$ cat config.mk
export PLATFORM = ihp-sg13g2
export DESIGN_NAME = alu_ctrl
export DESIGN_NICKNAME = d
export VERILOG_FILES = /design/src/rtl/alu_ctrl.sv
export SDC_FILE = /design/constraint.sdc
export NUM_CORES = 1
export LEC_CHECK = 0
export BUFFER_PORTS_ARGS = -buffer_cell sg13g2_buf_2
export CORE_MARGIN = 24
export CORE_UTILIZATION = 50
export DETAILED_ROUTE_END_ITERATION = 6
export HOLD_SLACK_MARGIN = 0.06
export PLACE_DENSITY = 0.77
export SYNTH_ARGS = -nofsm -noshare
export SYNTH_HDL_FRONTEND = slang
export SYNTH_SLANG_ARGS = --single-unit
$ cat constraint.sdc
create_clock -name i_clk -period 1.6 [get_ports i_clk]
set_clock_uncertainty 0.05 [all_clocks]
set_input_delay 0.08 -clock i_clk [delete_from_list [all_inputs] [get_ports i_clk]]
set_output_delay 0.08 -clock i_clk [all_outputs]
set_load 0.05 [all_outputs]
$ cat src/rtl/alu_ctrl.sv
// -----------------------------------------------------------------------------
// alu_ctrl
//
// Purpose
//   Sequencing controller between a request/response handshake and a small
//   4-bit ALU. It accepts one operation at a time, registers the operands and
//   opcode towards the ALU, and captures the 8-bit result and carry into an
//   output register. The result is held until the consumer takes it.
//   Add, sub and and are single-cycle operations (EXEC). Multiply is
//   multi-cycle: a start pulse (INIT) is sent, then the controller waits
//   (WAIT) for the ALU's done strobe.
//
// Optional feature
//   ALU_CTRL_TIMEOUT_EN : when defined, a watchdog ends a multiply that has
//                         not completed within TIMEOUT_CYC WAIT cycles. The
//                         watchdog returns a zero result with o_err_timeout
//                         set. When undefined, WAIT lasts until i_alu_done
//                         arrives and o_err_timeout is tied low.
//
// Parameters
//   TIMEOUT_CYC   WAIT-state cycle limit for multiply completion (2..255)
//
// Ports
//   i_clk          clock; all state updates on the rising edge
//   i_rst_n        asynchronous active-low reset
//   i_in_valid     operation request present
//   o_in_ready     controller accepts a request this cycle
//   i_op_a/i_op_b  4-bit operands
//   i_op_sel       opcode: 00 add, 01 sub, 10 mul, 11 and
//   o_alu_a/o_alu_b/o_alu_select  registered operands/opcode to the ALU
//   o_alu_init     one-cycle multiply start pulse
//   i_alu_sal      8-bit ALU result
//   i_alu_cout     ALU carry/borrow out
//   i_alu_done     ALU multiply complete
//   o_out_valid    result available
//   i_out_ready    consumer takes the result
//   o_res          captured result
//   o_res_cout     captured carry
//   o_err_timeout  result was produced by the watchdog, not by the ALU
// -----------------------------------------------------------------------------
module alu_ctrl #(
    parameter int unsigned TIMEOUT_CYC = 32
) (
    input  logic       i_clk,
    input  logic       i_rst_n,
    input  logic       i_in_valid,
    output logic       o_in_ready,
    input  logic [3:0] i_op_a,
    input  logic [3:0] i_op_b,
    input  logic [1:0] i_op_sel,
    output logic [3:0] o_alu_a,
    output logic [3:0] o_alu_b,
    output logic [1:0] o_alu_select,
    output logic       o_alu_init,
    input  logic [7:0] i_alu_sal,
    input  logic       i_alu_cout,
    input  logic       i_alu_done,
    output logic       o_out_valid,
    input  logic       i_out_ready,
    output logic [7:0] o_res,
    output logic       o_res_cout,
    output logic       o_err_timeout
);

    typedef enum logic [2:0] {
        S_IDLE = 3'd0,
        S_EXEC = 3'd1,
        S_INIT = 3'd2,
        S_WAIT = 3'd3,
        S_HOLD = 3'd4
    } state_t;

    localparam logic [1:0] OP_MUL = 2'b10;

    // Last value of the WAIT counter; the watchdog fires when it is reached.
    localparam logic [7:0] CNT_LAST = 8'(TIMEOUT_CYC - 1);

    state_t     r_state;
    state_t     w_state_nxt;

    logic       r_in_ready;
    logic       r_out_valid;
    logic       r_alu_init;
    logic [3:0] r_alu_a;
    logic [3:0] r_alu_b;
    logic [1:0] r_alu_select;
    logic [7:0] r_cnt;
    logic [7:0] r_res;
    logic       r_res_cout;

    logic       w_accept;
    logic       w_cap_done;
`ifdef ALU_CTRL_TIMEOUT_EN
    logic       r_err_timeout;
    logic       w_cap_to;
`endif

    // o_in_ready is registered, so it stays low while reset is asserted and
    // rises on the first edge after release; acceptance is qualified by it.
    assign w_accept = r_in_ready & i_in_valid;

    // -------------------------------------------------------------------------
    // Next-state logic
    // -------------------------------------------------------------------------
    always_comb begin
        w_state_nxt = r_state;
        w_cap_done  = 1'b0;
`ifdef ALU_CTRL_TIMEOUT_EN
        w_cap_to    = 1'b0;
`endif
        case (r_state)
            S_IDLE: begin
                if (w_accept) begin
                    w_state_nxt = (i_op_sel == OP_MUL) ? S_INIT : S_EXEC;
                end
            end
            S_EXEC: begin
                w_state_nxt = S_HOLD;
            end
            S_INIT: begin
                w_state_nxt = S_WAIT;
            end
            S_WAIT: begin
                // r_cnt is 0 only in the first WAIT cycle: a done strobe seen
                // there may be left over from a previous multiply, so it is
                // ignored. Done has priority over the watchdog.
                if (i_alu_done && (r_cnt != 8'd0)) begin
                    w_cap_done  = 1'b1;
                    w_state_nxt = S_HOLD;
                end
`ifdef ALU_CTRL_TIMEOUT_EN
                else if (r_cnt == CNT_LAST) begin
                    w_cap_to    = 1'b1;
                    w_state_nxt = S_HOLD;
                end
`endif
            end
            S_HOLD: begin
                if (i_out_ready) begin
                    w_state_nxt = S_IDLE;
                end
            end
            default: begin
                w_state_nxt = S_IDLE;
            end
        endcase
    end

    // -------------------------------------------------------------------------
    // State register and registered Moore outputs
    // -------------------------------------------------------------------------
    always_ff @(posedge i_clk or negedge i_rst_n) begin
        if (!i_rst_n) begin
            r_state     <= S_IDLE;
            r_in_ready  <= 1'b0;
            r_out_valid <= 1'b0;
            r_alu_init  <= 1'b0;
        end else begin
            r_state     <= w_state_nxt;
            r_in_ready  <= (w_state_nxt == S_IDLE);
            r_out_valid <= (w_state_nxt == S_HOLD);
            r_alu_init  <= (w_state_nxt == S_INIT);
        end
    end

    // -------------------------------------------------------------------------
    // Operand/opcode registers: loaded only on accept, so they stay stable
    // for the whole operation.
    // -------------------------------------------------------------------------
    always_ff @(posedge i_clk or negedge i_rst_n) begin
        if (!i_rst_n) begin
            r_alu_a      <= 4'd0;
            r_alu_b      <= 4'd0;
            r_alu_select <= 2'b00;
        end else if (w_accept) begin
            r_alu_a      <= i_op_a;
            r_alu_b      <= i_op_b;
            r_alu_select <= i_op_sel;
        end
    end

    // -------------------------------------------------------------------------
    // WAIT counter: cleared in INIT, counts WAIT cycles. It saturates at
    // CNT_LAST so that, without the watchdog, an arbitrarily long wait never
    // wraps back to 0 (which would re-arm the stale-done guard).
    // -------------------------------------------------------------------------
    always_ff @(posedge i_clk or negedge i_rst_n) begin
        if (!i_rst_n) begin
            r_cnt <= 8'd0;
        end else if (r_state == S_INIT) begin
            r_cnt <= 8'd0;
        end else if ((r_state == S_WAIT) && (r_cnt != CNT_LAST)) begin
            r_cnt <= r_cnt + 8'd1;
        end
    end

    // -------------------------------------------------------------------------
    // Result capture. Multiply reports no carry; the full 8-bit ALU result is
    // kept unmodified for every opcode.
    // -------------------------------------------------------------------------
    always_ff @(posedge i_clk or negedge i_rst_n) begin
        if (!i_rst_n) begin
            r_res      <= 8'd0;
            r_res_cout <= 1'b0;
        end else if (r_state == S_EXEC) begin
            r_res      <= i_alu_sal;
            r_res_cout <= i_alu_cout;
        end else if (w_cap_done) begin
            r_res      <= i_alu_sal;
            r_res_cout <= 1'b0;
        end
`ifdef ALU_CTRL_TIMEOUT_EN
        else if (w_cap_to) begin
            r_res      <= 8'd0;
            r_res_cout <= 1'b0;
        end
`endif
    end

`ifdef ALU_CTRL_TIMEOUT_EN
    always_ff @(posedge i_clk or negedge i_rst_n) begin
        if (!i_rst_n) begin
            r_err_timeout <= 1'b0;
        end else if ((r_state == S_EXEC) || w_cap_done) begin
            r_err_timeout <= 1'b0;
        end else if (w_cap_to) begin
            r_err_timeout <= 1'b1;
        end
    end

    assign o_err_timeout = r_err_timeout;
`else
    assign o_err_timeout = 1'b0;
`endif

    assign o_in_ready   = r_in_ready;
    assign o_out_valid  = r_out_valid;
    assign o_alu_init   = r_alu_init;
    assign o_alu_a      = r_alu_a;
    assign o_alu_b      = r_alu_b;
    assign o_alu_select = r_alu_select;
    assign o_res        = r_res;
    assign o_res_cout   = r_res_cout;

endmodule

---- Yosys cells after proc, flatten, opt, wreduce, memory -nomap -nowiden ----
Cells that the tools add are included.
word-level totals
  flip-flop bits (word level) ............. 33
  word-level logic and storage cells ...... 40
  output and inout bits ................... 23
operators by class
  equal/unequal tests ..................... 8
  add/sub/neg operators ................... 1
  multiplexer cells ....................... 13
  reductions and logical operators ........ 7
  bitwise gates (word level) .............. 1
operator list
  cell                                                   count
  2-to-1 mux 8 bit                                       4
  case mux 3 bit (5 select lines)                        1
  == test 3 x 2 -> 1 bit, second input constant          3
  2-to-1 mux 3 bit                                       3
  adder 8 x 1 -> 8 bit, second input constant            1
  inequality test 8 x 5 -> 1 bit, second input constant  1
  nonzero test 8 bit                                     1
  == test 3 bit, second input constant                   2
  zero test 3 bit                                        2
  2-to-1 mux 1 bit                                       4
  nonzero test 2 bit                                     2
  == test 3 x 1 -> 1 bit, second input constant          1
  == test 2 bit, second input constant                   1
  logical AND 1 bit                                      2
  2-to-1 mux 2 bit                                       1
  bitwise AND 1 bit                                      1

---- Depth between registers and ports, before layout ----
Gate-level depths: netlist of the first run.
  depth after elaboration ................. 6
  depth in mapped cells ................... 5
  gate-level depth less buffers ........... 4

---- Worst setup path before layout of the first run ----
No wires, ideal clock.
  kind .................................... register to register
  from .................................... reg o_out_valid (netlist name)
  to ...................................... reg r_cnt[7]
  clock period less this slack ............ 1.067 ns
  arrival time ............................ 0.898 ns
  cell stages (with the launch flop) ...... 6
  path slack .............................. 0.533 ns
  data required time ...................... 1.431 ns
  path buffers ............................ 1
  path through ............................ dfrbpq_1 nand2b_1 buf_1 nor2_1 mux2_1 a21o_1
RTL lines
  item                  RTL line  source
  to (signal assigned)  193       r_cnt <= r_cnt + 8'd1;
  to (decl)             87        logic [7:0] r_cnt;

---- Worst setup path in the final report of the first run ----
  from .................................... reg r_cnt[4]
  to ...................................... reg r_res[3], in the netlist o_res[3]
between the ends
  word-level cells in the longest chain between the ends .. 5
ends and longest elaborated chain
  item                                 RTL line  source
  nonzero test 8 bit                   127       if (i_alu_done && (r_cnt != 8'd0)) begin
  logical AND 1 bit                    127
  2-to-1 mux 1 bit                     127
  2-to-1 mux 1 bit                     111       case (r_state)
  nonzero test 2 bit (no source line)  --
  to (signal assigned)                 206       r_res <= i_alu_sal;
  to (signal assigned)                 209       r_res <= i_alu_sal;
  to (decl)                            88        logic [7:0] r_res;
Every way passes these cells.
A chain may end at the register's enable or synchronous reset.

==> out/results.ini, run 1 <==
[logic_synthesis]
synthMuxAreaShare_pct=14.4
post-synth-top-count-cell=dfrbpq_1
synth_common_cells=32 x dfrbpq_1, 21 x mux2_1, 7 x nor2_1, 7 x o21ai_1
synthCells=125
synth.net_count=149
synth.yosys.seq_area_share_pct=59.3
synth_area_leader_cell=dfrbpq_1
syn_avg_cell_area_um2=21.1
ys_ff_latch=32
ys_top_cells_by_area=dfrbpq_1 59%, mux2_1 14%, a21o_1 2.4%
synth_flop_cell=dfrbpq_1
netlist_area_mm2=0.00264
synthSimpleGateAreaFrac_pct=15.6
yosys_warnings=1
synth_xor_area_share_pct=0
netlist.area_leader.share_pct=59.3
synth_compound_area_share_pct=7.28
synth_comb_area_leader=simple AND/OR/NAND/NOR gates
synth_cell_types=25

[clock_tree]
cts_tree=built
cts-root-buf=buf_4
postCtsSetupBuffers=0
htree_levels=3
cts_max_path_buffers=2
numCtsBuffers=9
cts.clk_slew.worst_paths_ps=40
cts_resized=0
clk_latency_ps=220
hold_buffers=22
clock_sinks=32

[run_status]
outcome=complete, no violations

[drt]
drtAntennaViolNets=0
routed_via_density=5.96
drt-initial-drc-count=60
num_vias=1216
totalWireLength_um=5790
wl_per_cell_um=28.4
first_pass_iters=4
drc_errors=0

[place]
place_inst=173
dpl_cell_area_mm2=0.00305
dp_hpwl_um=4100
place_congestion=0.526
place.port_buffers=45

[floorplanning]
die_area_mm2=0.0146
ioPinCount=47
start_util_pct=53.6
die_y_um=121
fp.dieW_um=121
rows=18
nWellTaps=0
fp.coreArea_mm2=0.00493

[power_and_ir_drop]
leakage_uw=0.115
p_seq_share_pct=51.2
p_int_uw=2140
p_switching_uw=1030
pwr-share-clk_pct=12.3
power_density_mw_per_mm2=894
ir_drop_mv=6.13
switching_share_pct=32.5
comb_power_share_pct=36.5

[final_layout]
nets=230
ff_latch_area_mm2=0.00157
layout-drive-gt1-share_pct=27.5
nFillCells=212
final_cells=204
synthToLayoutAreaGrowth_pct=34.0
diodes=0
finish.instance_area_mm2=0.00354
multi_input_area_um2=985

[critical_path]
worst-path-buf-inv=1
rrSetupSlack_ps=400
crit_type=flip-flop to flip-flop
critPathMaxFanout=8
cp_slowest_cell=or4_1
reg2reg_from=r_cnt[4]$_DFFE_PN0P_
cpLargestDelayFamily=simple AND/OR/NAND/NOR gates
endpoint_kind=flip-flop
crit_arrival_ps=1240
critPathRequiredTime_ps=1650
path_cells=or4_1, o21ai_1, a21oi_2, buf_1, mux2_1
startpoint=r_cnt[4]$_DFFE_PN0P_
cpPeakStageDelay_ps=230
crit_path_start_kind=flip-flop

[global_route]
grt_overflow_total=0
grt_use_total_pct=5.80
grt_pass1_vias=1248
grt_max_degree=9
grt_pass1_wl_um=8730
antenna_found_initial=0

[timing]
tightest_slew_ps=243
finalCriticalPeriod_ps=1200
setup_viol=0
relSlewSlack_pct=90.3
slew_viol_final=0
setup-tns-final_ps=0
min_period_over_period_pct=74.8
fmax_mhz=836
drv_fanout=0
hold_violations=0
rsz0062_at_grt=no

[min_path]
worstHoldStart=i_alu_done
hold_class=input port to flip-flop

[run]
drv_cap=0

-- final cells by class --
cell class | count | share of cell area, %
Clock buffer | 9 | 3.69
Inverter | 4 | 0.615
Multi-Input combinational cell | 83 | 27.8
Sequential cell | 32 | 44.3
Tie cell | 1 | 0.205
Timing Repair Buffer | 75 | 23.4
-- sequential cells by signal, summed over array words and instances, names as in the netlist --
name,count
o_out_valid,1
r_cnt,8
o_in_ready,1
o_res_cout,1
o_alu_select,2
o_res,8
o_alu_init,1
o_alu_a,4
o_alu_b,4
r_state,2
-- worst min-delay path: stages --
cell and delay (ps):
buf_2 70, o21ai_1 50, a21oi_2 70, a21o_1 70
-- placed cells by master, fill, tap and decap left out, types with 4 or more instances in the layout --
cell           count
buf_4              9
dfrbpq_1          32
nor2b_1            4
o21ai_1            7
dlygate4sd3_1     22
a21oi_1            4
mux2_1            21
buf_2             46
a21o_1             5
nand2b_1           6
inv_1              4
nor2_1             7
nand3_1            4
and2_1             6
buf_1              7
nor3_1             5
-- power groups by stage --
| stage | combinational (uW) | clock (uW) | sequential, uW |
|---|---|---|---|
| floorplan | 395 | 0 | 2040 |
| global placement | 1100 | 0 | 1620 |
| detailed placement | 1120 | 0 | 1630 |
| CTS | 1160 | 401 | 1620 |
| global route | 1230 | 424 | 1650 |
| finish | 1160 | 388 | 1620 |
-- logic make-up (layout without fill, tap and decap cells) --
kind of cell | after synthesis | in the layout
and+or+nand+nor | 44 | 44
AOI/OAI and AO/OA | 18 | 18
muxes | 21 | 21
buffers and inverters | 9 | 88
other | 1 | 1
DFF | 32 | 32
-- metal layers --
layer   vias up  routed length (um)  part of all wire [%]  track usage (%)
Metal3       26                2470                    43             8.60
Metal4        2                  65                   1.1                0
Metal2      564                3250                    56             15.4
Metal1      624                   -                     -                -
Metal5        -                   7                  0.12                0
-- final timing paths --
check                                          to  cells after the start
setup / recovery             o_res[3]$_DFFE_PN0P_                      5
setup reg to reg             o_res[3]$_DFFE_PN0P_                      5
hold / removal              o_out_valid$_DFF_PN0_                      4
min in group asynchronous    r_cnt[7]$_DFFE_PN0P_                      2
hold reg to reg            o_res_cout$_DFFE_PN0P_                      2
max in group asynchronous    o_res[3]$_DFFE_PN0P_                      4
-- through the flow --
stage | worst slack [ps] | hold WS (ps) | util, % | total power, uW
CTS | 392 | 99.3 | 71.8 | 3180
global placement | 462 | 220 | 61.8 | 2720
floorplan | 533 | 127 | - | 2430
finish | 404 | 107 | 71.8 | 3170
detailed placement | 407 | 221 | 61.8 | 2750
global route | 334 | 97.7 | 71.8 | 3300
Power figures use the tool's default switching activity.
==> inputs of run 2 (changes only) <==
--- a/config.mk
+++ b/config.mk
@@ -5,12 +5,13 @@
 export SDC_FILE = /design/constraint.sdc
 export NUM_CORES = 1
 export LEC_CHECK = 0
+export ABC_AREA = 1
 export BUFFER_PORTS_ARGS = -buffer_cell sg13g2_buf_2
 export CORE_MARGIN = 24
-export CORE_UTILIZATION = 50
+export CORE_UTILIZATION = 46
 export DETAILED_ROUTE_END_ITERATION = 6
 export HOLD_SLACK_MARGIN = 0.06
-export PLACE_DENSITY = 0.77
+export PLACE_DENSITY = 0.74
 export SYNTH_ARGS = -nofsm -noshare
 export SYNTH_HDL_FRONTEND = slang
 export SYNTH_SLANG_ARGS = --single-unit
==> constraint.sdc (replaced) <==
create_clock -name i_clk -period 1 [get_ports i_clk]
set_clock_uncertainty 0.05 [all_clocks]
set_input_delay 0.05 -clock i_clk [delete_from_list [all_inputs] [get_ports i_clk]]
set_output_delay 0.05 -clock i_clk [all_outputs]
set_load 0.05 [all_outputs]
==> run 2 against run 1 <==
  * Worst hold slack lost 28 ps
  * Highest routed layer is now Metal4
  * Maximum frequency grew 23%
  * Area after synthesis grew 1.2%
  * Combinational power grew 71%
  * Core utilization shrank 4.2 points
  * Critical endpoint is now r_cnt[7]$_DFFE_PN0P_
  * Largest cell class unchanged
  * First-iteration DRC count shrank 27%
==> out/results.ini, run 2 <==
[run_status]
outcome=complete, no violations  ; unchanged

[place]
place.port_buffers=45  ; unchanged
place_congestion=0.533  ; was 0.526
dpl_cell_area_mm2=0.00315  ; was 0.00305 mm^2
preCtsSetupSlack_ps=12.0  ; was 407 ps
dp_hpwl_um=4280  ; was 4100 um

[logic_synthesis]
yosys_warnings=1  ; unchanged
ys_ff_latch=32  ; unchanged
synth_flop_cell=dfrbpq_1  ; unchanged
synthSimpleGateAreaFrac_pct=25.2  ; was 15.6%
synth_comb_area_leader=simple AND/OR/NAND/NOR gates  ; unchanged
synth.net_count=176  ; was 149
netlist.area_leader.share_pct=58.6  ; was 59.3%
synthMuxAreaShare_pct=6.11  ; was 14.4%
netlist_area_mm2=0.00267  ; was 0.00264 mm^2
synth_compound_area_share_pct=4.07  ; was 7.28%
synthCells=152  ; was 125
synth_common_cells=36 x nand2_1, 32 x dfrbpq_1, 15 x nand3_1  ; was 32 x dfrbpq_1, 21 x mux2_1, 7 x nor2_1, 7 x o21ai_1
synth_xor_area_share_pct=1.09  ; was 0%
syn_avg_cell_area_um2=17.6  ; was 21.1 um^2
synth_cell_types=20  ; was 25
ys_top_cells_by_area=dfrbpq_1 59%, nand2_1 9.8%, mux2_1 6.1%  ; was dfrbpq_1 59%, mux2_1 14%, a21o_1 2.4%
synth.yosys.seq_area_share_pct=58.6  ; was 59.3%
synth_area_leader_cell=dfrbpq_1  ; unchanged
post-synth-top-count-cell=nand2_1  ; was dfrbpq_1

[timing]
setup_ws_ps=23.9  ; was 404 ps
fmax_mhz=1020  ; was 836 MHz
setup_viol=0  ; unchanged
drv_fanout=0  ; unchanged
min_period_over_period_pct=97.6  ; was 74.8%
slew_viol_final=0  ; unchanged
rsz0062_at_grt=yes  ; was no
relSlewSlack_pct=91.1  ; was 90.3%
finalCriticalPeriod_ps=976  ; was 1200 ps
tightest_slew_ps=224  ; was 243 ps
hold_violations=0  ; unchanged

[drt]
totalWireLength_um=5780  ; was 5790 um
drtAntennaViolNets=0  ; unchanged
num_vias=1257  ; was 1216
drc_errors=0  ; unchanged
wl_metal4_um=93  ; was 65 um
top_layer=Metal4  ; was Metal5
first_pass_iters=4  ; unchanged
drt-initial-drc-count=44  ; was 60
routed_via_density=5.26  ; was 5.96
wl_metal2_um=3300  ; was 3250 um
dr_wl_metal3_um=2390  ; was 2470 um
wl_per_cell_um=24.2  ; was 28.4 um

[clock_tree]
numCtsBuffers=9  ; unchanged
cts.clk_slew.worst_paths_ps=40  ; about the same
clock_sinks=32  ; unchanged
htree_levels=3  ; unchanged
cts_tree=built  ; unchanged
cts_max_path_buffers=2  ; unchanged
clk_latency_ps=220  ; about the same
cts-root-buf=buf_4  ; unchanged

[floorplanning]
die_y_um=124  ; was 121 um
fp.dieW_um=124  ; was 121 um
fp.coreArea_mm2=0.00545  ; was 0.00493 mm^2
rows=19  ; was 18
die_area_mm2=0.0154  ; was 0.0146 mm^2
start_util_pct=49.1  ; was 53.6%
nWellTaps=0  ; unchanged
ioPinCount=47  ; unchanged

[critical_path]
crit_path_start_kind=flip-flop  ; unchanged
path_cells=nand2_2, inv_2, nand2_2, nor2_2, nand3_1, o21ai_1, nor2b_1  ; was or4_1, o21ai_1, a21oi_2, buf_1, mux2_1
rr_endpoint=r_cnt[7]$_DFFE_PN0P_  ; was o_res[3]$_DFFE_PN0P_
crit_type=flip-flop to flip-flop  ; unchanged
rrSetupSlack_ps=20  ; was 400 ps
cpMostUsedCell=nand2_2
endpoint_kind=flip-flop  ; unchanged
critPathRequiredTime_ps=1050  ; was 1650 ps
cpPeakStageDelay_ps=210  ; was 230 ps
crit_arrival_ps=1030  ; was 1240 ps
worst_r2r_path_depth=7  ; was 5
reg2reg_from=r_cnt[1]$_DFFE_PN0P_  ; was r_cnt[4]$_DFFE_PN0P_
critPathMaxFanout=5  ; was 8
cp_slowest_cell=dfrbpq_2  ; was or4_1

[min_path]
worstHoldStart=i_in_valid  ; was i_alu_done
hold_class=input port to flip-flop  ; unchanged
hold_depth=3  ; was 4
hold_end=o_alu_a[0]$_DFFE_PN0P_  ; was o_out_valid$_DFF_PN0_

[final_layout]
final_common_cell=buf_2  ; unchanged
synthToLayoutAreaGrowth_pct=37.7  ; was 34.0%
diodes=0  ; unchanged
nets=265  ; was 230
final_cell_mix=48 x buf_2, 36 x nand2_1, 27 x dfrbpq_1, 21 x dlygate4sd3_1, 15 x nand3_1  ; was 46 x buf_2, 32 x dfrbpq_1, 22 x dlygate4sd3_1, 21 x mux2_1, 9 x buf_4
layout-drive-gt1-share_pct=36.8  ; was 27.5%
finish.instance_area_mm2=0.00368  ; was 0.00354 mm^2

[global_route]
grt_pass1_vias=1362  ; was 1248
grt_pass1_wl_um=8960  ; was 8730 um
grt_overflow_total=0  ; unchanged
grt_max_degree=9  ; unchanged
antenna_found_initial=0  ; unchanged
grt_use_total_pct=5.42  ; was 5.80%

[power_and_ir_drop]
leakage_uw=0.139  ; was 0.115 uW
power_density_mw_per_mm2=1410  ; was 894 mW/mm^2
ir_drop_mv=17.1  ; was 6.13 mV

[run]
drv_cap=0  ; unchanged

==> run 2: worst max-delay path, delay by kind of cell, from the launching register on <==
family,cells,cell delay [ps]
buffers and inverters,1,40
flip-flops,1,210
AND/OR/NAND/NOR,5,440
AO/OA/AOI/OAI,1,120
==> run 2: how the worst max path moves through the flow <==
stage	cells past startpoint	to	start
global placement	10	o_in_ready$_DFF_PN0_	r_cnt[0]$_DFFE_PN0P_
CTS	9	o_res[2]$_DFFE_PN0P_	r_cnt[3]$_DFFE_PN0P_
detailed placement	7	r_cnt[7]$_DFFE_PN0P_	r_cnt[0]$_DFFE_PN0P_
finish	7	r_cnt[7]$_DFFE_PN0P_	r_cnt[1]$_DFFE_PN0P_
global route	7	r_cnt[7]$_DFFE_PN0P_	r_cnt[1]$_DFFE_PN0P_
floorplan	6	r_cnt[7]$_DFFE_PN0P_	o_out_valid$_DFF_PN0_
==> run 2: logic make-up after synthesis <==
logic type	count (synthesis)
multiplexers	9
other	1
XOR/XNOR	2
buffers and inverters	17
AND/OR/NAND/NOR	79
AO/OA/AOI/OAI	12
flip-flops	32
==> run 2: stage by stage <==
stage,power [uW],TNS (ps),std cells,hold slack [ps],util (%)
2_1_floorplan,3900,0,152,65.4,-
3_3_place_gp,4440,0,205,151,57.9
3_5_place_dp,4500,0,205,158,57.9
4_1_cts,5180,0,235,72.0,66.6
5_1_grt,5470,-230,239,79.1,67.6
6_report,5210,0,239,78.9,67.6
==> run 2: per-layer routing <==
layer | GRT usage [%] | vias up
Metal4 | 0 | 0
Metal5 | 0 | -
Metal3 | 8.30 | 19
Metal1 | - | 688
Metal2 | 14.0 | 550
==> run 2: final cells by class <==
type	instances	area (um^2)
Fill cell	255	1770
Sequential cell	32	1580
Multi-Input combinational cell	102	983
Timing Repair Buffer	80	882
Clock buffer	9	131
Inverter	15	102
Tie cell	1	7.26
==> run 2: what timing repair did <==
item                       CTS  global route
hold endpoints to repair    26             0
hold buffers                21             0
setup endpoints to repair    0            16
resized for setup            0             9
setup buffers                0             5
==> run 2: where the power goes <==
part	total [uW]	switching (uW)	internal, uW
clock network	620	291	328
registers	2610	185	2420
logic	1980	1290	693
